**config.mk**
```make
export PLATFORM = asap7
export DESIGN_NAME = instr_mem_loader
export DESIGN_NICKNAME = d
export VERILOG_FILES = /design/src/rtl/instr_mem_loader.sv
export SDC_FILE = /design/constraint.sdc
export NUM_CORES = 1
export LEC_CHECK = 0
export ABC_AREA = 0
export BUFFER_PORTS_ARGS = -buffer_cell BUFx2_ASAP7_75t_R
export CAP_MARGIN = 10
export CORE_ASPECT_RATIO = 1.4
export CORE_MARGIN = 0.5
export CORE_UTILIZATION = 55
export CORNER = TC
export DETAILED_ROUTE_END_ITERATION = 12
export GPL_TIMING_DRIVEN = 1
export PLACE_DENSITY = 0.83
export SLEW_MARGIN = 25
export SYNTH_ARGS = -nofsm -noshare
export SYNTH_HDL_FRONTEND = slang
export SYNTH_SLANG_ARGS = --single-unit
export TNS_END_PERCENT = 20
```
**constraint.sdc**
```tcl
# times in ps, capacitances in fF
create_clock -name clk -period 440 [get_ports clk]
set_input_delay 22 -clock clk [delete_from_list [all_inputs] [get_ports clk]]
set_output_delay 22 -clock clk [all_outputs]
set_load 5 [all_outputs]
```
**src/rtl/instr_mem_loader.sv**
```systemverilog
// Boot loader for the byte-wide instruction RAM: 32-bit words in over valid/ready, four little-endian byte writes out.
// Define LOADER_CHECKSUM_EN to add a running mod-256 checksum of every byte written.
module instr_mem_loader #(
    parameter int                       ADDRESS_WIDTH = 16,
    parameter int                       DATA_WIDTH    = 32,
    parameter logic [ADDRESS_WIDTH-1:0] BASE_ADDR     = '0
) (
    input  logic                     clk,
    input  logic                     rst_n,
    input  logic                     start,
    input  logic                     word_valid,
    input  logic [DATA_WIDTH-1:0]    word_data,
    input  logic                     word_last,
    output logic                     word_ready,
    output logic                     mem_we,
    output logic [ADDRESS_WIDTH-1:0] mem_addr,
    output logic [7:0]               mem_wdata,
    output logic                     busy,
    output logic                     done,
    output logic                     err,
    output logic [ADDRESS_WIDTH-1:0] words_written,
    output logic [7:0]               checksum
);

    typedef enum logic [2:0] {IDLE, ACCEPT, WRITE, DONE, ERROR} stateT;

    localparam logic [ADDRESS_WIDTH-1:0] ADDR_ONE = {{(ADDRESS_WIDTH-1){1'b0}}, 1'b1};
    localparam logic [ADDRESS_WIDTH-1:0] ADDR_TOP = '1;

    stateT                    state;
    logic [ADDRESS_WIDTH-1:0] ptr;
    logic [ADDRESS_WIDTH-1:0] memAddrQ;
    logic [ADDRESS_WIDTH-1:0] count;
    logic [7:0]               memWdataQ;
    logic [DATA_WIDTH-1:0]    wordQ;
    logic                     lastQ;
    logic [1:0]               byteIdx;
    logic [1:0]               nextIdx;

    assign nextIdx = byteIdx + 2'd1;

    // NOTE: start gates the strobe combinationally so a restart cancels the write already on the bus this cycle.
    assign mem_we        = (state == WRITE) && !start;
    assign word_ready    = (state == ACCEPT);
    assign busy          = (state == ACCEPT) || (state == WRITE);
    assign done          = (state == DONE);
    assign err           = (state == ERROR);
    assign mem_addr      = memAddrQ;
    assign mem_wdata     = memWdataQ;
    assign words_written = count;

    // byteIdx names the byte currently on the bus; ptr is the address of the next byte to issue.
    always_ff @(posedge clk or negedge rst_n) begin
        if (!rst_n) begin
            state     <= IDLE;
            ptr       <= BASE_ADDR;
            memAddrQ  <= '0;
            memWdataQ <= '0;
            count     <= '0;
            wordQ     <= '0;
            lastQ     <= 1'b0;
            byteIdx   <= 2'd0;
        end else if (start) begin
            state   <= ACCEPT;
            ptr     <= BASE_ADDR;
            count   <= '0;
            byteIdx <= 2'd0;
        end else begin
            case (state)
                ACCEPT: begin
                    if (word_valid) begin
                        wordQ     <= word_data;
                        lastQ     <= word_last;
                        byteIdx   <= 2'd0;
                        memAddrQ  <= ptr;
                        memWdataQ <= word_data[7:0];
                        ptr       <= ptr + ADDR_ONE;
                        state     <= WRITE;
                    end
                end
                WRITE: begin
                    if (byteIdx == 2'd3) begin
                        count <= count + ADDR_ONE;
                        if (lastQ) begin
                            state <= DONE;
                        end else if (memAddrQ == ADDR_TOP) begin
                            state <= ERROR;
                        end else begin
                            state <= ACCEPT;
                        end
                    end else if (memAddrQ == ADDR_TOP) begin
                        // Bytes remain but the address space is exhausted: drop them rather than wrap to 0.
                        state <= ERROR;
                    end else begin
                        byteIdx   <= nextIdx;
                        memAddrQ  <= ptr;
                        memWdataQ <= wordQ[{nextIdx, 3'b000} +: 8];
                        ptr       <= ptr + ADDR_ONE;
                    end
                end
                default: ;
            endcase
        end
    end

`ifdef LOADER_CHECKSUM_EN
    logic [7:0] sumQ;

    always_ff @(posedge clk or negedge rst_n) begin
        if (!rst_n) begin
            sumQ <= 8'h00;
        end else if (start) begin
            sumQ <= 8'h00;
        end else if (mem_we) begin
            sumQ <= sumQ + memWdataQ;
        end
    end

    assign checksum = sumQ;
`else
    assign checksum = 8'h00;
`endif

endmodule

```
## After elaboration in Yosys (flattened, before gate mapping)

Cells that the tools add are included.

| operators by class | value |
|---|---|
| add/sub/neg operators | 3 |
| equal/unequal tests | 13 |
| shifts and indexed selects | 1 |
| muxes and demuxes | 28 |
| bitwise gates (word level) | 1 |
| reduce and logical (&&, ||, !) cells | 12 |

Operator list:

| cell | number |
|---|---|
| 16-bit two-way mux | 10 |
| 16-bit one-hot mux with 2 select lines | 2 |
| 16-bit by 1-bit adder with 16-bit output (second input constant) | 2 |
| 32-bit by 6-bit variable part select with 8-bit output | 1 |
| 8-bit two-way mux | 3 |
| 3-bit two-way mux | 6 |
| 16-bit equality test (second input constant) | 1 |
| 8-bit one-hot mux with 2 select lines | 1 |
| 3-bit != test (second input constant) | 3 |
| 2-bit two-way mux | 4 |
| 3-bit by 2-bit equality test with 1-bit output (second input constant) | 2 |
| 2-bit != test (second input constant) | 3 |
| 3-bit one-hot mux with 2 select lines | 1 |
| 3-bit AND reduction | 2 |
| 2-bit nonzero test | 3 |
| 5-bit AND reduction | 1 |
| 4-bit by 2-bit != test with 1-bit output (second input constant) | 1 |
| 2-bit one-hot mux with 2 select lines | 1 |
| 4-bit AND reduction | 1 |
| 3-bit by 1-bit equality test with 1-bit output (second input constant) | 1 |
| 3-bit equality test (second input constant) | 1 |
| 3-bit nonzero test | 1 |
| 2-bit by 1-bit adder with 2-bit output (second input constant) | 1 |
| 2-bit equality test (second input constant) | 1 |
| other kinds (5) | 5 |

| storage, ports and cells | value |
|---|---|
| register bits | 94 |
| logic and storage cells | 66 |

## Depth between registers and ports, before layout

Gate-level depths: netlist (run 1).

| depth | value |
|---|---|
| word-level depth | 6 |
| gate-level depth with buffers | 7 |
| depth with buffers taken out | 5 |

## Least setup slack after synthesis (run 1)

Ideal clock, no wire load.

| path | value |
|---|---|
| path type | register to register |
| start | register memAddrQ[5], in the netlist mem_addr[5] |
| end | register memWdataQ[0], in the netlist mem_wdata[0] |
| setup time | 23.8 ps |
| data arrival time | 271.6 ps |
| slack | 144.6 ps |
| cell stages (with the launch flop) | 8 |
| clock period less this slack | 295.4 ps |
| path through | DFFASRHQNx1 > OR4x1 > OR4x1 > BUFx6f > AO21x2 > BUFx6f > OA211x2 > AOI21x1 |

| between the ends | value |
|---|---|
| longest elaborated chain between the ends | 3 |

RTL lines:

| element | RTL line | source |
|---|---|---|
| start, declared | 32 | `logic [ADDRESS_WIDTH-1:0] memAddrQ;` |
| start signal, assigned | 75 | `memAddrQ <= ptr;` |
| start signal, assigned | 96 | `memAddrQ <= ptr;` |
| 16-bit equality test | 91 | `end else if (memAddrQ == ADDR_TOP) begin` |
| 2-bit != test (no source line) | -- |  |
| 5-bit AND reduction (no source line) | -- |  |
| end signal, assigned | 76 | `memWdataQ <= word_data[7:0];` |
| end signal, assigned | 97 | `memWdataQ <= wordQ[{nextIdx, 3'b000} +: 8];` |
| end, declared | 34 | `logic [7:0] memWdataQ;` |

No other way between the ends.
A chain may end at the register's enable or synchronous reset.

## Final worst setup path (run 1)

| path | value |
|---|---|
| start | register memAddrQ[5], in the netlist mem_addr[5] |
| end | register memAddrQ[13], in the netlist mem_addr[13] |

| between the ends | value |
|---|---|
| longest elaborated chain between the ends | 3 |

RTL lines:

| element | RTL line |
|---|---|
| 16-bit equality test | 91 |
| 2-bit != test (no source line) | -- |
| 5-bit AND reduction (no source line) | -- |

No other way between the ends.

==> impl_results.md, run 1 <==
* Run status: complete, no violations
* Worst reg2reg path depth at 6
* Crit path max-delay cell type: DFFASRHQNx1
* Combined buffer and inverter count along the critical path at 1
* Critical path type: reg -> reg
* Switching power share of the total at 0.3801
* Placeable core region at roughly 130 µm²
* Total number of nets in the final design at between 700 and 800
* Worst-Skew Late Latency at 65 ps
* Largest net degree at the start of global routing at between 80 and 90
* Mean instance size in the synthesized netlist at between 0.1 and 0.15 µm²
* Routed vias/inst at around 6.5
* Top achievable clock speed at between 2000 and 3000 MHz
* Commonest non-fill, non-tap cells in the layout: BUFx2, DFFASRHQNx1, TIEHIx1
* Max-cap viol count at 0
* CTS tree: done
* First-pass GRT wire length at 2300 µm
* Final Cycle Share at 0.8162
* Routed wire length at 1429 µm
* Fraction of final layout cells sized beyond drive strength 1 at 0.3383
* DR WL/cell at approximately 1.7 µm
* Number of sinks driven by the clock tree at between 90 and 100
* Num CTS Buffers at 9
* Seq/Total Area, Yosys at 0.5022
* DRC marker count from the first detailed-route iteration at about 110
* Die ar. at 153.0 µm²
* Total number of cells along the worst setup path at 6
* Flop and latch count out of synthesis at between 90 and 100
* Number of global-route vias before repair at 5099
* Number of H-tree levels at 3
* Initial core utilization at 0.5612
* Clock-pin transition on the worst setup and hold timing paths at 27 ps
* Height of the die at about 14 µm
* Most common cell after layout, fill and taps aside: BUFx2
* Largest stage delay on the critical path at approximately 71 ps
* Fin crit period at about 360 ps
* Placement Setup Slack at approximately 88 ps
* Final weighted congestion in routability-driven placement at 0.5454
* Cell depth of the worst hold path at 3
* Layout overhead on the synthesized area at 25.74%
* Drt drc at 0
* Hold WC Path Type: in -> reg
* Site row count at 49
* Portion of total power attributed to combinational logic at 0.396
* Die extent in x at 10.60 µm
* Aggregate negative setup slack at 0 ps
* Crit path max-delay family: simple AND/OR/NAND/NOR gates
* Count of mapped cells out of synthesis at 494
* Seq pwr share at 0.441
* Post-detailed-route count of antenna-violating nets at 0
* Max-slew violation count at 0
* Area of the mapped netlist at between 70 and 80 µm²
* Final Setup Violations at 0
* Number of buffers on the longest clock path at 2
* Diodes inserted at 0
* Critical Path, Cell by Cell: OR4x1 > OR4x1 > AO21x2 > BUFx3 > NAND2x1 > OA21x2
* Power density over the cells at 9052 nW/µm²
* Kind of end point of the critical path: flop
* Required time worst endpoint at between 400 and 500 ps
* Number of warnings printed during yosys synthesis at 1
* Aggregate global-route resource usage at 0.1163
* DP HPWL at 987.6 µm
* Net Switching at roughly 310 µW
* Count of unique library cells instantiated by Yosys at 31
* Arrival time reported for the critical path endpoint at approximately 410 ps
* Cell leakage power at about 60 nW
* Max transition margin at 0.3339
* Grt ovf at 0
* Vias after detailed routing at roughly 5400
* Crit path setup slack, layout at between 80 and 90 ps
* Library cell used as clock root buffer: BUFx4
* Clock network fraction of design power at 0.163
* Cell mode on critical path: OR4x1
* Worst Path Max Fanout at 21
* Count of final hold-check violations at 0
* Peak ir drop on the vdd network at approximately 0.0032 V
* First drt pass iteration count at 3
* Internal portion of total power at approximately 500 µW
* Number of top-level pins at 90
* Startpoint class of the critical path: flop
* Input/output buffers at between 80 and 90
* Pin slew with the least headroom to its limit at around 210 ps
* Worst-case clock skew at 5.075 ps
* RSZ-0062 raised after global routing: no
==> Yosys cell counts (all sizes together) <==
master,count,area (µm²)
DFFASRHQN,94,35.63
INV,62,2.726
AO21,55,4.826
NOR2,39,3.412
BUF,37,2.916
OR3,28,2.449
NAND2,27,2.362
AND3,21,1.837
OA211,20,2.333
OA21,20,2.041
OR4,17,1.735
OAI21,14,1.633
AND2,10,0.8748
AOI21,10,1.166
OR2,8,0.6998
OA22,6,0.8748
XNOR2,6,0.9623
AND5,5,0.5832
AO32,3,0.3499
AND4,2,0.2041
AOI211,2,0.3499
NOR3,2,0.3208
OR5,2,0.2333
AO221,1,0.1458
AOI221,1,0.2041
TIEHI,1,0.04374
TIELO,1,0.04374
==> metrics by stage <==
step	total power [mW]	instances	util	instance area (µm²)	hold WS [ps]
floorplan	0.5973	594	-	75.33	0.8373
finish	0.8077	831	0.7056	89.23	7.121
detailed placement	0.6667	745	0.6483	81.98	46.73
global route	0.8318	831	0.7056	89.23	5.763
CTS	0.8032	825	0.6983	88.30	1.390
global placement	0.6617	745	0.6483	81.98	46.49
==> cell type report <==
class	instances	area (µm²)
Inverter	62	2.726
Multi-Input combinational cell	299	29.60
Sequential cell	94	35.63
Tie cell	102	4.461
Tap cell	98	2.858
Timing Repair Buffer	163	12.52
Clock buffer	12	1.341
Fill cell	654	37.22
Clock inverter	1	0.08748
==> metal layers <==
| layer | wire, µm | part of all wire | track usage | vias to the layer above |
|---|---|---|---|---|
| M2 | 422 | 0.30 | 0.2295 | 2931 |
| M3 | 838 | 0.59 | 0.2776 | 390 |
| M7 | 0 | 0 | 0 | - |
| M4 | 128 | 0.090 | 0.02268 | 64 |
| M6 | 0 | 0 | 0 | 0 |
| M1 | - | - | - | 2033 |
| M5 | 41 | 0.029 | 0.03069 | 0 |
==> worst paths after layout <==
check,from,end,slack (ps)
worst max-delay path,mem_addr[5],mem_addr[13],81
worst min-delay path,start,ptr[4],7
worst max register to register,mem_addr[5],mem_addr[13],81
worst min register to register,mem_wdata[1],mem_wdata[1],58
max in group asynchronous,rst_n,wordQ[27],333
min in group asynchronous,rst_n,ptr[10],13
==> repair_timing <==
item                      4_1_cts  5_1_grt
setup buffers                   0        0
gates resized for setup         0        0
hold endpoints to repair       40       21
hold buffers                   67        4
==> power groups by stage <==
stage	sequential, mW	combinational (mW)	clock (mW)
3_5_place_dp	0.362	0.304	0
4_1_cts	0.356	0.315	0.132
6_report	0.356	0.320	0.132
5_1_grt	0.360	0.333	0.139
2_1_floorplan	0.354	0.244	0
3_3_place_gp	0.361	0.301	0
==> flip-flops by register name (all words and copies together) (netlist names) <==
| signal | flops |
|---|---|
| state | 3 |
| wordQ | 32 |
| lastQ | 1 |
| mem_addr | 16 |
| byteIdx | 2 |
| ptr | 16 |
| words_written | 16 |
| mem_wdata | 8 |
==> cells by family (layout without fill, tap and decap cells) <==
kind of cell	Yosys count	count (layout)	synth area share
xor gates and xnor gates	6	6	0.01356
buffers and inverters	99	238	0.07952
and+or+nand+nor	161	161	0.2073
AOI/OAI and AO/OA	132	132	0.1962
DFF	94	94	0.5022
other	2	102	0.001233
==> worst reg2reg max path, delay by kind of cell (launching register included) <==
kind                   cells  stage delay (ps)
AO/OA/AOI/OAI              2               94
AND/OR/NAND/NOR            3              128
buffers and inverters      1               49
flip-flops                 1               71
(Power assumes the default switching activity.)
==> run 2, diff against run 1 <==
- ABC_AREA: 0 -> 1
- CORE_UTILIZATION: 55 -> 53
- clock period: 440 -> 300 ps (I/O delays scaled with it)
==> run 2 against run 1 <==
Compared with the run above: the flow now finishes with violations (setup timing); flip-flop and latch count stayed put; area after synthesis is 16% higher; via count is 16% higher; count of clock-buffer cells in the layout is 1 higher; register-to-register slack worse by 85 ps; core utilization is 1.0 points lower; non-clock buffer count is 54 higher; design area is 19% higher; global-route usage is 0.66 points higher; clock skew is 0.27 ps higher; clock power is 84% higher.
==> impl_results.md, run 2 <==
* Worst Path Max Fanout at 66 (+210%)
* Hold WC Path Type: in -> reg
* Critical path type: reg -> reg
* Routed wire length at 1781 µm (+25%)
* First-pass GRT wire length at 2893 µm (+26%)
* Number of global-route vias before repair at 6274 (+23%)
* Diodes inserted at 0 (unchanged)
* Crit path setup slack, layout at -3.674 ps (-84.53 ps)
* Fraction of final layout cells sized beyond drive strength 1 at 0.3102 (-0.02818)
* Arrival time reported for the critical path endpoint at 355 ps (-52 ps)
* Number of top-level pins at 90 (unchanged)
* Crit path max-delay cell type: DFFASRHQNx1
* Layout overhead on the synthesized area at 28.97%
* Run status: finished, violations left
* Clock-pin transition on the worst setup and hold timing paths at 28 ps (about the same)
* Initial core utilization at 0.5391 (-0.02203)
* DP HPWL at 1244 µm (+26%)
* Post-route cell area at 106.2 µm² (+19%)
* Worst-Skew Late Latency at 67 ps (+2 ps)
* Drt drc at 0 (unchanged)
* Aggregate negative setup slack at -3.674 ps (-3.674 ps)
* Startpoint of the most critical hold path: word_data[7]
* Violations in the final reports: setup timing
* Flip-flop cell with the highest count after synthesis: DFFASRHQNx1
* Area used by multi-input combinational logic at 40.23 µm² (+36%)
* Synth cell count leaders: DFFASRHQNx1, OAI21x1, NOR2x1
* Height of the die at 15.75 µm (+9.1%)
* Flop and latch count out of synthesis at 94 (unchanged)
* Count of mapped cells out of synthesis at 606 (+23%)
* Top register by number of flip-flops: wordQ
* Mean instance size in the synthesized netlist at 0.1359 µm² (-5.4%)
* Number of warnings printed during yosys synthesis at 1 (unchanged)
* Largest net degree at the start of global routing at 67 (-19%)
* Die extent in x at 11.53 µm (+8.8%)
* Top post-synthesis cells by area: DFFASRHQNx1, OAI21x1, NOR2x1
* Max FFs per register at 32 (unchanged)
* Worst-case clock skew at 5.344 ps (+0.2687 ps)
* Final Cycle Share at 1.012 (+0.1960)
* CTS tree: done
* Launch point of the worst path: state[2]
* FF-to-FF Start: state[2]
* Die ar. at 181.6 µm² (+19%)
* Pin slew with the least headroom to its limit at 106.9 ps (-106.2 ps)
* Combined flip-flop and latch cell area at 35.63 µm² (unchanged)
* Yosys top cell area share at 0.4327 (-0.06944)
* M4 wire length at 135 µm (+5.5%)
* Max-cap viol count at 0 (unchanged)
* Aggregate global-route resource usage at 0.1229 (+0.006638)
* Count of unique library cells instantiated by Yosys at 30 (-3.2%)
* Grt ovf at 0 (unchanged)
* Final Setup Violations at 1 (+1)
* Seq/Total Area, Yosys at 0.4327 (-0.06944)
* DR WL/cell at 1.756 µm (+2.1%)
* Max transition margin at 0.6659 (+0.3320)
* Post-detailed-route count of antenna-violating nets at 0 (unchanged)
* Register-to-register setup slack at -4 ps (-85 ps)
* Top achievable clock speed at 3293 MHz (+18%)
* Placeable core region at 152.7 µm² (+21%)
* Vias after detailed routing at 6275 (+16%)
* Routed vias/inst at 6.188 (-5.1%)
* Asr flop ratio synth at 1.000 (unchanged)
* Area of the mapped netlist at 82.35 µm² (+16%)
* Input/output buffers at 81 (unchanged)
* Hold Slack at 2.696 ps (-4.426 ps)
* DRT M2 WL at 538 µm (+27%)
* Cell leakage power at 77.44 nW (+29%)
* Number of H-tree levels at 3 (unchanged)
* DRC marker count from the first detailed-route iteration at 167 (+53%)
* Most common cell after layout, fill and taps aside: BUFx2
* Startpoint class of the critical path: flop
* Count of final hold-check violations at 0 (unchanged)
* Total number of nets in the final design at 938 (+22%)
* Peak ir drop on the vdd network at 0.003357 V (+6.3%)
* Most frequent cell after synthesis: DFFASRHQNx1
* Required time worst endpoint at 351 ps (-136 ps)
* Largest stage delay on the critical path at 87 ps (+15 ps)
* Fin crit period at 303.7 ps (-55.47 ps)
* Power density over the cells at 10380 nW/µm² (+15%)
* Number of buffers on the longest clock path at 2 (unchanged)
* Number of sinks driven by the clock tree at 94 (unchanged)
* Fillers at 722 (+10%)
* Critical Path, Cell by Cell: NAND3x1 > INVx1 > AND3x1 > BUFx12 > NOR2x1 > AO21x1 > BUFx2
* Site row count at 54 (+10%)
* First drt pass iteration count at 3 (unchanged)
* Instance area at placement at 96.17 µm² (+17%)
* Library cell used as clock root buffer: BUFx4
* Kind of end point of the critical path: flop
* Wire length on M3 at 1041 µm (+24%)
* Cell taking the most area after synthesis: DFFASRHQNx1
* Num CTS Buffers at 9 (unchanged)
* Final weighted congestion in routability-driven placement at 0.5529 (+1.4%)
* Commonest non-fill, non-tap cells in the layout: BUFx2, DFFASRHQNx1, TIEHIx1
* Max-slew violation count at 0 (unchanged)
run 2: cell count changes in the layout (fill, tap and decap cells not counted), sizes merged, moves of 7 or more:
cell / previous run / this run
OR3: 28 / 9
AOI22: 0 / 11
OAI21: 14 / 85
OA211: 20 / 0
INV: 63 / 88
BUF: 175 / 230
OR4: 17 / 1
OR2: 8 / 1
OA21: 20 / 13
NAND3: 0 / 11
AO21: 55 / 47
NAND2: 27 / 70
NOR2: 39 / 86
run 2: layout make-up:
type,count,area share
Clock inverter,3,0.002334
Sequential cell,94,0.3355
Inverter,85,0.03624
Clock buffer,13,0.01634
Timing Repair Buffer,217,0.1591
Multi-Input combinational cell,392,0.3788
Tap cell,108,0.02965
Tie cell,102,0.04201
run 2: cells by family (layout without fill, tap and decap cells):
group | count (synthesis) | after routing | synth area share
simple gates | 214 | 214 | 0.2470
compound gates | 173 | 173 | 0.2303
buf+inv | 118 | 318 | 0.07914
flops | 94 | 94 | 0.4327
xor+xnor | 5 | 5 | 0.009738
other cells | 2 | 102 | 0.001062
run 2: final timing paths:
path	to	depth (start not counted)
max	wordQ[21]	7
min	wordQ[7]	4
max reg2reg	wordQ[21]	7
min reg2reg	mem_addr[14]	1
max in group asynchronous	wordQ[19]	5
min in group asynchronous	words_written[9]	5
run 2: repair_timing:
action                                  4_1_cts  5_1_grt
pin swaps                                     1        1
hold endpoints to repair                     65        2
setup buffers                                 5        3
hold buffers                                 95        2
endpoints found under the setup margin        8       31
gates resized for setup                       1        5
run 2: layer usage:
| layer | share of wire | track usage | up-vias |
|---|---|---|---|
| M1 | - | - | 2418 |
| M2 | 0.30 | 0.2301 | 3411 |
| M3 | 0.58 | 0.2975 | 373 |
| M4 | 0.076 | 0.02494 | 73 |
| M5 | 0.036 | 0.03844 | 0 |
| M6 | 0 | 0 | 0 |
| M7 | 0 | 0 | - |
run 2: per-stage QoR:
step           power [mW]  std cells    util  worst slack (ps)
2_1_floorplan      0.7220        706       -            -19.02
3_3_place_gp       0.7890        893  0.6296            -2.996
3_5_place_dp       0.7962        893  0.6296            -11.15
4_1_cts             1.088       1009  0.6914             6.228
5_1_grt             1.135       1014  0.6953            -8.451
6_report            1.102       1014  0.6953            -3.674
run 2: critical path, delay by kind of cell, from the launching register on:
kind | cells | cell delay [ps]
buffers and inverters | 3 | 74
AO/OA/AOI/OAI | 1 | 21
AND/OR/NAND/NOR | 3 | 80
flip-flops | 1 | 87
run 2: power breakdown:
group	switching [mW]	internal [mW]	total (mW)
Clock	0.128	0.114	0.243
Sequential	0.0588	0.374	0.433
Combinational	0.238	0.189	0.427
==> run 3, diff against run 2 <==
- REMOVE_ABC_BUFFERS: unset -> 1
==> run 3 against run 2 <==
Compared with the run above: the flow now finishes without violations; design area decreased by 1.1%; total power decreased by 3.4%; non-clock buffer count is 14 lower; clock skew increased by 0.095 ps; critical path depth unchanged; hold slack better by 0.52 ps; clock power is essentially flat; critical path type unchanged; count of clock-buffer cells in the layout increased by 2.
==> impl_results.md, run 3 (synthesized netlist as in run 2, its figures left out) <==
* Post-detailed-route count of antenna-violating nets at 0 (unchanged)
* Layout overhead on the synthesized area at 27.50%
* Peak ir drop on the vdd network at 0.003543 V (+5.5%)
* Worst-Skew Late Latency at 66 ps (about the same)
* Post-route cell area at 105.0 µm² (-1.1%)
* Final weighted congestion in routability-driven placement at 0.5532 (about the same)
* CTS tree: done
* Vias after detailed routing at 6135 (-2.2%)
* Largest net degree at the start of global routing at 67 (unchanged)
* Power density over the cells at 10140 nW/µm² (-2.3%)
* Final Cycle Share at 0.9936 (-0.01867)
* Number of H-tree levels at 3 (unchanged)
* DR WL/cell at 1.660 µm (-5.5%)
* Number of buffers on the longest clock path at 2 (unchanged)
* Fraction of final layout cells sized beyond drive strength 1 at 0.2971 (-0.01307)
* Pin slew with the least headroom to its limit at 165.3 ps (+58.41 ps)
* Run status: complete, no violations
* DRC marker count from the first detailed-route iteration at 139 (-17%)
* Post-route total power at 1.065 mW (-3.4%)
* Commonest non-fill, non-tap cells in the layout: BUFx2, DFFASRHQNx1, TIEHIx1
* Grt ovf at 0 (unchanged)
* Placeable core region at 152.7 µm² (unchanged)
* Kind of end point of the critical path: flop
* M4 wire length at 124 µm (-8.1%)
* Input/output buffers at 81 (unchanged)
* Die ar. at 181.6 µm² (unchanged)
* Worst-case clock skew at 5.439 ps (+0.09544 ps)
* Number of global-route vias before repair at 6103 (-2.7%)
* RSZ-0062 raised after global routing: yes
* Required time worst endpoint at 362 ps (+11 ps)
* Critical path type: reg -> reg
* Diodes inserted at 0 (unchanged)
* Number of instances in the placed design at 888 (-0.56%)
* Max-cap viol count at 0 (unchanged)
* DP HPWL at 1169 µm (-6.0%)
* Clock-pin transition on the worst setup and hold timing paths at 27 ps (-2 ps)
* Top achievable clock speed at 3355 MHz (+1.9%)
* Total number of nets in the final design at 924 (-1.5%)
* First-pass GRT wire length at 2711 µm (-6.3%)
* Library cell used as clock root buffer: BUFx4
* Initial core utilization at 0.5391 (unchanged)
* Max FFs per register at 32 (unchanged)
* Count of final hold-check violations at 0 (unchanged)
* Arrival time reported for the critical path endpoint at 360 ps (+5 ps)
* Fin crit period at 298.1 ps (-5.602 ps)
* Number of sinks driven by the clock tree at 94 (unchanged)
* Num CTS Buffers at 9 (unchanged)
* Height of the die at 15.75 µm (unchanged)
* Aggregate global-route resource usage at 0.1138 (-0.009141)
* Instance area at placement at 95.85 µm² (-0.33%)
* Number of non-filler instances in the completed layout at 1000 (-1.4%)
* Max transition margin at 0.4833 (-0.1825)
* Final Setup Violations at 0 (-1)
* Die extent in x at 11.53 µm (unchanged)
* Drt drc at 0 (unchanged)
* Routed wire length at 1660 µm (-6.8%)
* Most common cell after layout, fill and taps aside: BUFx2
* Worst Path Max Fanout at 66 (unchanged)
* DRT M2 WL at 503 µm (-6.5%)
* Number of top-level pins at 90 (unchanged)
* Utilization after layout at 0.6874 (-0.007923)
* Routed vias/inst at 6.135 (-0.86%)
* Startpoint class of the critical path: flop
* Cell leakage power at 75.39 nW (-2.6%)
* Top register by number of flip-flops: wordQ
* Hold WC Path Type: in -> reg
* Fillers at 822 (+14%)
* Wire length on M3 at 981 µm (-5.8%)
* Max-slew violation count at 0 (unchanged)
* Site row count at 54 (unchanged)
* First drt pass iteration count at 4 (+1)
==> run 3: cell types whose count changed in the layout (fill, tap and decap cells not counted), sizes merged <==
cell | before | now
INV | 88 | 86
BUF | 230 | 218
==> run 3: final timing paths <==
path                       startpoint      endpoint  slack [ps]  cells past startpoint
setup reg to reg             state[0]     wordQ[26]           2                      7
max in group asynchronous       rst_n  mem_wdata[3]         220                      5
hold / removal              word_last         lastQ           3                      4
min in group asynchronous       rst_n   mem_addr[8]           8                      5
hold reg to reg               ptr[14]  mem_addr[14]          54                      1
setup / recovery             state[0]     wordQ[26]           2                      7
==> run 3: through the flow <==
stage | setup WS [ps] | hold slack (ps) | TNS, ps
6_report | 1.927 | 3.211 | 0
5_1_grt | -0.5377 | 0.3248 | -0.5377
4_1_cts | 2.592 | 0.04432 | 0
3_5_place_dp | 4.078 | 35.10 | 0
3_3_place_gp | 10.91 | 34.26 | 0
2_1_floorplan | -174.2 | -6.163 | -8222
==> run 3: power breakdown <==
| group | switching (mW) | leakage [nW] | internal (mW) |
|---|---|---|---|
| registers | 0.0572 | 14.6 | 0.374 |
| clock network | 0.123 | 2.62 | 0.123 |
| logic | 0.226 | 58.2 | 0.162 |
==> run 3: repair_timing <==
action / 4_1_cts / 5_1_grt
setup buffers: 0 / 2
endpoints found under the hold margin: 79 / 4
hold buffers: 90 / 4
gates resized for setup: 0 / 3
endpoints found under the setup margin: 0 / 49
==> run 3: per-layer routing <==
layer,vias to the layer above,global-route usage,share of wire
M1,2390,-,-
M2,3326,0.2212,0.30
M3,351,0.2754,0.59
M4,68,0.02056,0.075
M5,0,0.02962,0.031
M6,0,0,0
M7,-,0,0
==> run 3: area by class of cell <==
type                            count  area [µm²]  area share
Timing Repair Buffer              203       15.75      0.1500
Clock buffer                       15       1.954     0.01861
Multi-Input combinational cell    392       40.11      0.3820
Clock inverter                      1     0.07290   0.0006943
Sequential cell                    94       35.63      0.3394
Tie cell                          102       4.461     0.04249
Inverter                           85       3.864     0.03680
Tap cell                          108       3.149     0.03000
==> run 3: critical path: stages, from the launching register on <==
cell and delay, ps:
DFFASRHQNx1 84, INVx2 20, NAND3x1 19, INVx1 19, AND3x1 31, BUFx10 32
NOR2x1 25, AO21x1 26
